$ cat src/rtl/conv2d_bn_act_stream_param_if.sv
// Bundle of the control, memory-read and packed-output stream signals of the conv engine.
// The master modport is the engine side; slave is the memories/sink side.
interface conv2d_bn_act_stream_param_if;
    logic        start;
    logic        cfg_relu6;
    logic        busy;
    logic        done;
    logic [31:0] fm_addr;
    logic [7:0]  fm_rdata;
    logic [31:0] wt_addr;
    logic [7:0]  wt_rdata;
    logic [15:0] par_addr;
    logic [7:0]  bias_rdata;
    logic [7:0]  scale_rdata;
    logic [7:0]  shift_rdata;
    logic        out_valid;
    logic        out_ready;
    logic [31:0] out_addr;
    logic [31:0] out_data;

    modport master (
        input  start, cfg_relu6, fm_rdata, wt_rdata, bias_rdata, scale_rdata, shift_rdata, out_ready,
        output busy, done, fm_addr, wt_addr, par_addr, out_valid, out_addr, out_data
    );

    modport slave (
        output start, cfg_relu6, fm_rdata, wt_rdata, bias_rdata, scale_rdata, shift_rdata, out_ready,
        input  busy, done, fm_addr, wt_addr, par_addr, out_valid, out_addr, out_data
    );
endinterface

$ cat src/rtl/conv2d_bn_act_stream_param.sv
// KxK convolution + bias + batch-norm + clipped activation, one tap per cycle,
// packing OUT_BITS-wide activations MSB-first into 32-bit words on a valid/ready port.
module conv2d_bn_act_stream_param #(
    parameter int IMG_W     = 32,
    parameter int IMG_H     = 32,
    parameter int NUM_CH    = 3,
    parameter int NUM_FILT  = 32,
    parameter int KSIZE     = 3,
    parameter int STRIDE    = 1,
    parameter int PAD       = 1,
    parameter int OUT_BITS  = 4,
    parameter int ACC_SHIFT = 7,
    parameter int BN_SHIFT  = 7
) (
    input  logic                          clk,
    input  logic                          resetn,
    conv2d_bn_act_stream_param_if.master  bus
);
    localparam int T       = NUM_CH * KSIZE * KSIZE;
    localparam int OUT_W   = (IMG_W + 2 * PAD - KSIZE) / STRIDE + 1;
    localparam int OUT_H   = (IMG_H + 2 * PAD - KSIZE) / STRIDE + 1;
    localparam int PACK    = 32 / OUT_BITS;
    localparam int ACT_MAX = (1 << OUT_BITS) - 1;

    typedef enum logic [2:0] {
        S_IDLE, S_FETCH, S_DRAIN, S_POST, S_PACK, S_WRITE, S_DONE
    } state_t;

    state_t r_state, w_state_next;

    logic [31:0]        r_c, r_i, r_j, r_ox, r_oy, r_slot, r_out_addr, r_word;
    logic [15:0]        r_f;
    logic signed [31:0] r_acc;
    logic [OUT_BITS-1:0] r_act;
    logic               r_relu6, r_plane_end;
    logic               r_acc_en, r_oob_d, r_first_d;

    logic w_last_tap, w_last_pix, w_last_filt, w_hs, w_in_range;
    logic signed [31:0] w_iy, w_ix;
    logic [31:0]        w_fm_lin, w_wt_lin, w_word_next;

    assign w_last_tap  = (r_c == NUM_CH - 1) && (r_i == KSIZE - 1) && (r_j == KSIZE - 1);
    assign w_last_pix  = (r_ox == OUT_W - 1) && (r_oy == OUT_H - 1);
    assign w_last_filt = (r_f == 16'(NUM_FILT - 1));
    assign w_hs        = (r_state == S_WRITE) && bus.out_ready;

    assign w_iy       = $signed(r_oy * STRIDE + r_i) - PAD;
    assign w_ix       = $signed(r_ox * STRIDE + r_j) - PAD;
    assign w_in_range = (w_iy >= 0) && (w_iy < IMG_H) && (w_ix >= 0) && (w_ix < IMG_W);
    assign w_fm_lin   = r_c * (IMG_H * IMG_W) + $unsigned(w_iy) * IMG_W + $unsigned(w_ix);
    assign w_wt_lin   = {16'd0, r_f} * T + r_c * (KSIZE * KSIZE) + r_i * KSIZE + r_j;

    // Padding taps drive address 0 so the memory is never addressed outside the map.
    assign bus.fm_addr   = (r_state == S_FETCH && w_in_range) ? w_fm_lin : 32'd0;
    assign bus.wt_addr   = (r_state == S_FETCH) ? w_wt_lin : 32'd0;
    assign bus.par_addr  = r_f;
    assign bus.busy      = (r_state != S_IDLE);
    assign bus.done      = (r_state == S_DONE);
    assign bus.out_valid = (r_state == S_WRITE);
    assign bus.out_addr  = r_out_addr;
    assign bus.out_data  = r_word;

    logic signed [15:0] w_prod, w_bn_prod;
    logic signed [31:0] w_biased, w_shifted, w_bn_sum, w_bn, w_act_pre, w_lim, w_act_clamp;
    logic signed [7:0]  w_sat;
    logic [OUT_BITS-1:0] w_act;

    assign w_prod      = $signed(bus.fm_rdata) * $signed(bus.wt_rdata);
    assign w_biased    = r_acc + {{24{bus.bias_rdata[7]}}, bus.bias_rdata};
    assign w_shifted   = w_biased >>> ACC_SHIFT;
    assign w_sat       = (w_shifted > 127) ? 8'sh7F : (w_shifted < -128) ? 8'sh80 : w_shifted[7:0];
    assign w_bn_prod   = w_sat * $signed(bus.scale_rdata);
    assign w_bn_sum    = {{16{w_bn_prod[15]}}, w_bn_prod} + {{24{bus.shift_rdata[7]}}, bus.shift_rdata};
    assign w_bn        = w_bn_sum >>> BN_SHIFT;
    assign w_act_pre   = (w_bn + 32'sd128) >>> 5;
    assign w_lim       = r_relu6 ? 32'sd6 : 32'(ACT_MAX);
    assign w_act_clamp = (w_act_pre < 0) ? 32'sd0 : (w_act_pre > w_lim) ? w_lim : w_act_pre;
    assign w_act       = w_act_clamp[OUT_BITS-1:0];

    // Field gi of the word holds pixel gi of the group; the first pixel lands in the top bits.
    for (genvar gi = 0; gi < PACK; gi++) begin : g_pack
        assign w_word_next[32 - OUT_BITS * (gi + 1) +: OUT_BITS] =
            (r_slot == gi) ? r_act : r_word[32 - OUT_BITS * (gi + 1) +: OUT_BITS];
    end

    always_ff @(posedge clk or negedge resetn) begin
        if (!resetn) r_state <= S_IDLE;
        else         r_state <= w_state_next;
    end

    always_comb begin
        w_state_next = r_state;
        case (r_state)
            S_IDLE:  if (bus.start) w_state_next = S_FETCH;
            S_FETCH: if (w_last_tap) w_state_next = S_DRAIN;
            S_DRAIN: w_state_next = S_POST;
            S_POST:  w_state_next = S_PACK;
            S_PACK:  w_state_next = (r_slot == PACK - 1 || w_last_pix) ? S_WRITE : S_FETCH;
            S_WRITE: if (bus.out_ready) w_state_next = (r_plane_end && w_last_filt) ? S_DONE : S_FETCH;
            S_DONE:  w_state_next = S_IDLE;
            default: w_state_next = S_IDLE;
        endcase
    end

    always_ff @(posedge clk or negedge resetn) begin
        if (!resetn) begin
            r_c <= '0; r_i <= '0; r_j <= '0; r_ox <= '0; r_oy <= '0; r_f <= '0;
            r_slot <= '0; r_out_addr <= '0; r_word <= '0; r_acc <= '0; r_act <= '0;
            r_relu6 <= 1'b0; r_plane_end <= 1'b0;
            r_acc_en <= 1'b0; r_oob_d <= 1'b0; r_first_d <= 1'b0;
        end else begin
            // Read data lags the issued tap by one cycle, so the tap's flags travel with it.
            r_acc_en  <= (r_state == S_FETCH);
            r_oob_d   <= !w_in_range;
            r_first_d <= (r_state == S_FETCH) && (r_c == 0) && (r_i == 0) && (r_j == 0);
            if (r_acc_en)
                r_acc <= (r_first_d ? 32'sd0 : r_acc) + (r_oob_d ? 32'sd0 : {{16{w_prod[15]}}, w_prod});
            case (r_state)
                S_IDLE: if (bus.start) begin
                    r_relu6 <= bus.cfg_relu6;
                    r_c <= '0; r_i <= '0; r_j <= '0; r_ox <= '0; r_oy <= '0; r_f <= '0;
                    r_slot <= '0; r_out_addr <= '0; r_word <= '0;
                end
                S_FETCH: begin
                    if (r_j == KSIZE - 1) begin
                        r_j <= '0;
                        if (r_i == KSIZE - 1) begin
                            r_i <= '0;
                            r_c <= (r_c == NUM_CH - 1) ? 32'd0 : r_c + 32'd1;
                        end else r_i <= r_i + 32'd1;
                    end else r_j <= r_j + 32'd1;
                end
                S_POST: r_act <= w_act;
                S_PACK: begin
                    r_word      <= w_word_next;
                    r_slot      <= r_slot + 32'd1;
                    r_plane_end <= w_last_pix;
                    if (r_ox == OUT_W - 1) begin
                        r_ox <= '0;
                        r_oy <= (r_oy == OUT_H - 1) ? 32'd0 : r_oy + 32'd1;
                    end else r_ox <= r_ox + 32'd1;
                end
                S_WRITE: if (w_hs) begin
                    r_word     <= '0;
                    r_slot     <= '0;
                    r_out_addr <= r_out_addr + 32'd1;
                    if (r_plane_end && !w_last_filt) r_f <= r_f + 16'd1;
                end
                S_DONE: r_f <= '0;
                default: ;
            endcase
        end
    end
endmodule
$ cat src/flat_wrapper.sv
// flat-port wrapper written by rule: the top's interface ports become plain ports
module conv2d_bn_act_stream_param_flat 
#(
    parameter int IMG_W     = 32,
    parameter int IMG_H     = 32,
    parameter int NUM_CH    = 3,
    parameter int NUM_FILT  = 32,
    parameter int KSIZE     = 3,
    parameter int STRIDE    = 1,
    parameter int PAD       = 1,
    parameter int OUT_BITS  = 4,
    parameter int ACC_SHIFT = 7,
    parameter int BN_SHIFT  = 7
)
  (clk, resetn, bus_start, bus_cfg_relu6, bus_fm_rdata, bus_wt_rdata, bus_bias_rdata, bus_scale_rdata, bus_shift_rdata, bus_out_ready, bus_busy, bus_done, bus_fm_addr, bus_wt_addr, bus_par_addr, bus_out_valid, bus_out_addr, bus_out_data);
  conv2d_bn_act_stream_param_if bus_i ();
  input  logic clk;
  input  logic resetn;
  input wire logic [$bits(bus_i.start)-1:0] bus_start;
  input wire logic [$bits(bus_i.cfg_relu6)-1:0] bus_cfg_relu6;
  input wire logic [$bits(bus_i.fm_rdata)-1:0] bus_fm_rdata;
  input wire logic [$bits(bus_i.wt_rdata)-1:0] bus_wt_rdata;
  input wire logic [$bits(bus_i.bias_rdata)-1:0] bus_bias_rdata;
  input wire logic [$bits(bus_i.scale_rdata)-1:0] bus_scale_rdata;
  input wire logic [$bits(bus_i.shift_rdata)-1:0] bus_shift_rdata;
  input wire logic [$bits(bus_i.out_ready)-1:0] bus_out_ready;
  output wire logic [$bits(bus_i.busy)-1:0] bus_busy;
  output wire logic [$bits(bus_i.done)-1:0] bus_done;
  output wire logic [$bits(bus_i.fm_addr)-1:0] bus_fm_addr;
  output wire logic [$bits(bus_i.wt_addr)-1:0] bus_wt_addr;
  output wire logic [$bits(bus_i.par_addr)-1:0] bus_par_addr;
  output wire logic [$bits(bus_i.out_valid)-1:0] bus_out_valid;
  output wire logic [$bits(bus_i.out_addr)-1:0] bus_out_addr;
  output wire logic [$bits(bus_i.out_data)-1:0] bus_out_data;
  assign bus_i.start = bus_start;
  assign bus_i.cfg_relu6 = bus_cfg_relu6;
  assign bus_i.fm_rdata = bus_fm_rdata;
  assign bus_i.wt_rdata = bus_wt_rdata;
  assign bus_i.bias_rdata = bus_bias_rdata;
  assign bus_i.scale_rdata = bus_scale_rdata;
  assign bus_i.shift_rdata = bus_shift_rdata;
  assign bus_i.out_ready = bus_out_ready;
  assign bus_busy = bus_i.busy;
  assign bus_done = bus_i.done;
  assign bus_fm_addr = bus_i.fm_addr;
  assign bus_wt_addr = bus_i.wt_addr;
  assign bus_par_addr = bus_i.par_addr;
  assign bus_out_valid = bus_i.out_valid;
  assign bus_out_addr = bus_i.out_addr;
  assign bus_out_data = bus_i.out_data;
  conv2d_bn_act_stream_param #(.IMG_W(IMG_W), .IMG_H(IMG_H), .NUM_CH(NUM_CH), .NUM_FILT(NUM_FILT), .KSIZE(KSIZE), .STRIDE(STRIDE), .PAD(PAD), .OUT_BITS(OUT_BITS), .ACC_SHIFT(ACC_SHIFT), .BN_SHIFT(BN_SHIFT)) u_core (.clk(clk), .resetn(resetn), .bus(bus_i));
endmodule
$ cat config.mk
export PLATFORM = asap7
export DESIGN_NAME = conv2d_bn_act_stream_param_flat
export DESIGN_NICKNAME = d
export VERILOG_FILES = /design/src/rtl/conv2d_bn_act_stream_param_if.sv /design/src/rtl/conv2d_bn_act_stream_param.sv /design/src/flat_wrapper.sv
export SDC_FILE = /design/constraint.sdc
export NUM_CORES = 2
export LEC_CHECK = 0
export BUFFER_PORTS_ARGS = -buffer_cell BUFx2_ASAP7_75t_R
export CAP_MARGIN = 20
export CORE_MARGIN = 1.2
export CORE_UTILIZATION = 63
export CORNER = BC
export CTS_CLUSTER_SIZE = 24
export DETAILED_ROUTE_END_ITERATION = 10
export GPL_ROUTABILITY_DRIVEN = 0
export GPL_TIMING_DRIVEN = 0
export PLACE_DENSITY_LB_ADDON = 0.2
export SYNTH_ARGS = -nofsm -noshare
export SYNTH_HDL_FRONTEND = slang
export SYNTH_SLANG_ARGS = --single-unit
$ cat constraint.sdc
# times in ps, capacitances in fF
create_clock -name clk -period 1340 [get_ports clk]
set_input_delay 201 -clock clk [delete_from_list [all_inputs] [get_ports clk]]
set_output_delay 201 -clock clk [all_outputs]
set_load 2 [all_outputs]
==> flow_summary.json <==
{
  "async_reset_ff_share_pct": 100,
  "clkTransAtPathRegs_ps": 13,
  "ys_ff_latch": 316,
  "port_buffers": 178,
  "ctsHoldBuffers": 0,
  "hpwl_mm": 9.71,
  "hold_path.class": "flip-flop to flip-flop",
  "grt_use_total_pct": 14.1,
  "worst_pin_slew_ps": 299,
  "cts_resized": 0,
  "finalSetupViolCount": 0,
  "synth-seq-area-share_pct": 22.3,
  "worstPathMaxFanout": 7,
  "grt_first_pass_wirelength_mm": 18.4,
  "rows": 107,
  "period_share_pct": 86.1,
  "finalSetupTns_ps": 0,
  "post-cts-setup-buffers": 0,
  "skew_ps": 8.99,
  "cts_buffer_depth": 3,
  "drtPass1Iterations": 7,
  "dieHeight_um": 31.6,
  "final_area_um2": 581,
  "yosysTopAreaCellShare_pct": 22.3,
  "synthFlopType": "DFFASRHQNx1",
  "synthTopCellsByArea": "DFFASRHQNx1 22%, FAx1 11%, XNOR2x2 9.3%",
  "cts.htree.levels": 1,
  "io_pins": 192,
  "cts_buffers": 20,
  "ir_drop_mv": 6.41,
  "final_core_util_pct": 69.0,
  "status": "completed",
  "layout-drive-gt1-share_pct": 35.4,
  "cts_tree": "built",
  "antenna_left": 0,
  "initial_utilization_pct": 63.8,
  "overflow": 0,
  "fin_crit_ps": 1153,
  "yosysTopAreaCell": "DFFASRHQNx1",
  "critPathLaunchType": "flip-flop",
  "nets": 5135,
  "synth.avg_cell_area_um2": 0.125,
  "syn-cell-area_um2": 536,
  "r2r_cells": 44,
  "hp-start": "u_core.r_act[0]$_DFFE_PN0P_",
  "clock-sinks": 316,
  "arrival_ps": 952,
  "insertion_delay_ps": 75,
  "wl_mm": 11.9,
  "cts_root_buffer": "BUFx8",
  "dieArea_um2": 997,
  "total_power_mw": 4.47,
  "synth_commonest_cells": "559 x INVx1, 330 x NAND2x1, 321 x AND2x2",
  "coreArea_um2": 841,
  "grt_pass1_vias": 35200,
  "worstHoldEndpoint": "u_core.r_act[0]$_DFFE_PN0P_",
  "postPlaceCellArea_um2": 572,
  "worstPathRequired_ps": 1139,
  "maxCapViolCount": 0,
  "finalMaxSlewViolations": 0,
  "reg2reg_slack_ps": 416,
  "whs_path_depth": 1,
  "synth_most_common_cell": "INVx1",
  "crit_path_end_kind": "primary output",
  "syn_to_final_growth_pct": 8.26,
  "avgRoutedWirePerCell_um": 2.34,
  "crit_path_top_delay_cell": "FAx1",
  "diodes": 0,
  "ys_types": 44,
  "num_vias": 39700,
  "viasPerCell": 7.82,
  "slew_headroom_pct": 6.58,
  "syn_inst": 4278,
  "critPathKind": "flip-flop to primary output",
  "cp_common_cell": "MAJx2",
  "rsz0062_at_grt": "false",
  "drt_iter0_markers": 1116,
  "rr_endpoint": "u_core.r_acc[30]$_DFFE_PN0P_",
  "regToRegStartpoint": "u_core.r_first_d$_DFF_PN0_",
  "ys_warn_count": 1,
  "drc_errors": 0,
  "max_freq_mhz": 867,
  "die_w_um": 31.6,
  "cp_slowest_stage_delay_ps": 66,
  "grt_max_degree": 100,
  "p_leak_nw": 382,
  "hold_viol_final": 0,
  "power_density_nw_per_um2": 7700
}
power breakdown:
| part | internal [mW] | switching [mW] | leakage, nW |
|---|---|---|---|
| logic | 2.02 | 1.74 | 341 |
| registers | 0.333 | 0.0729 | 33.2 |
| clock network | 0.160 | 0.142 | 7.98 |
worst max path at each step:
stage / slack [ps] / cells past startpoint / endpoint / start
6_report: 187 / 35 / bus_wt_addr[30] / u_core.r_c[1]$_DFFE_PN0P_
5_1_grt: 161 / 35 / bus_wt_addr[30] / u_core.r_c[1]$_DFFE_PN0P_
4_1_cts: 192 / 35 / bus_wt_addr[30] / u_core.r_c[1]$_DFFE_PN0P_
3_5_place_dp: 236 / 42 / u_core.r_acc[28]$_DFFE_PN0P_ / bus_wt_rdata[0]
3_3_place_gp: 245 / 42 / u_core.r_acc[28]$_DFFE_PN0P_ / bus_wt_rdata[0]
2_1_floorplan: 315 / 41 / u_core.r_acc[28]$_DFFE_PN0P_ / bus_wt_rdata[1]
layout by cell type, fill, tap and decap left out, drive strengths merged, types with 3 or more instances in the layout:
| cell | count |
|---|---|
| AOI221 | 3 |
| OR5 | 37 |
| AOI211 | 10 |
| OR3 | 152 |
| OR4 | 52 |
| OR2 | 132 |
| AO31 | 10 |
| BUF | 446 |
| AOI21 | 48 |
| AOI22 | 8 |
| AO211 | 3 |
| OA222 | 3 |
| OAI21 | 83 |
| MAJ | 68 |
| OAI22 | 17 |
| AO21 | 247 |
| AND2 | 322 |
| TIEHI | 316 |
| OA211 | 53 |
| XNOR2 | 310 |
| OA21 | 117 |
| NOR2 | 113 |
| DFFASRHQN | 316 |
| AO22 | 16 |
| AO221 | 21 |
| OA22 | 6 |
| AND3 | 303 |
| INV | 567 |
| NAND2 | 330 |
| AO32 | 31 |
| OA31 | 13 |
| AND4 | 98 |
| AND5 | 36 |
| XOR2 | 205 |
| NOR3 | 12 |
| FA | 294 |
| NAND3 | 7 |
final cells by class:
class                           count  area (um2)
Tap cell                          268        7.81
Clock inverter                      9        1.27
Inverter                          560        24.5
Multi-Input combinational cell   3163         374
Tie cell                          316        13.8
Buffer                            238        17.6
Fill cell                        4701         260
Sequential cell                   316         120
Clock buffer                       27        7.38
Timing Repair Buffer              181        14.0
cell families after synthesis:
logic type,synth area share [%]
simple gates,27.1
buf+inv,7.86
compound gates,14.5
xor+xnor,15.4
fa+ha+maj,12.9
flops,22.3
other cells,0.00816
state kept, by name (all words and copies together) (netlist names):
| register | cells |
|---|---|
| u_core.r_first_d | 1 |
| u_core.r_acc | 32 |
| u_core.r_act | 4 |
| u_core.r_relu6 | 1 |
| u_core.r_j | 32 |
| u_core.r_state | 3 |
| u_core.r_c | 32 |
| u_core.bus.out_data | 32 |
| u_core.bus.out_addr | 32 |
| u_core.r_slot | 32 |
| u_core.r_plane_end | 1 |
| u_core.bus.par_addr | 16 |
| u_core.r_acc_en | 1 |
| u_core.r_oob_d | 1 |
| u_core.r_oy | 32 |
| u_core.r_i | 32 |
| u_core.r_ox | 32 |
metrics by stage:
stage | instances | worst slack, ps | hold slack (ps)
global placement | 5039 | 245 | 38.3
CTS | 5078 | 192 | 39.0
detailed placement | 5042 | 236 | 38.9
finish | 5078 | 187 | 39.1
global route | 5078 | 161 | 40.6
floorplan | 4593 | 315 | 37.0
layer usage:
metal / part of all wire [%] / vias up / global-route usage, % / routed length [um]
M1: - / 14200 / - / -
M2: 34 / 22300 / 34.9 / 4040
M3: 50 / 2941 / 28.7 / 5900
M4: 15 / 224 / 3.36 / 1730
M5: 2.0 / 0 / 1.75 / 234
M6: 0 / 0 / 0 / 0
M7: 0 / - / 0 / 0
critical path, delay by kind of cell (launching register included):
family / cells / cell delay, ps
AO/OA/AOI/OAI: 8 / 157
XOR/XNOR: 1 / 25
adder cells (fa/ha/maj): 16 / 436
buffers and inverters: 6 / 108
flip-flops: 1 / 55
AND/OR/NAND/NOR: 4 / 93
(Power assumes the default switching activity.)
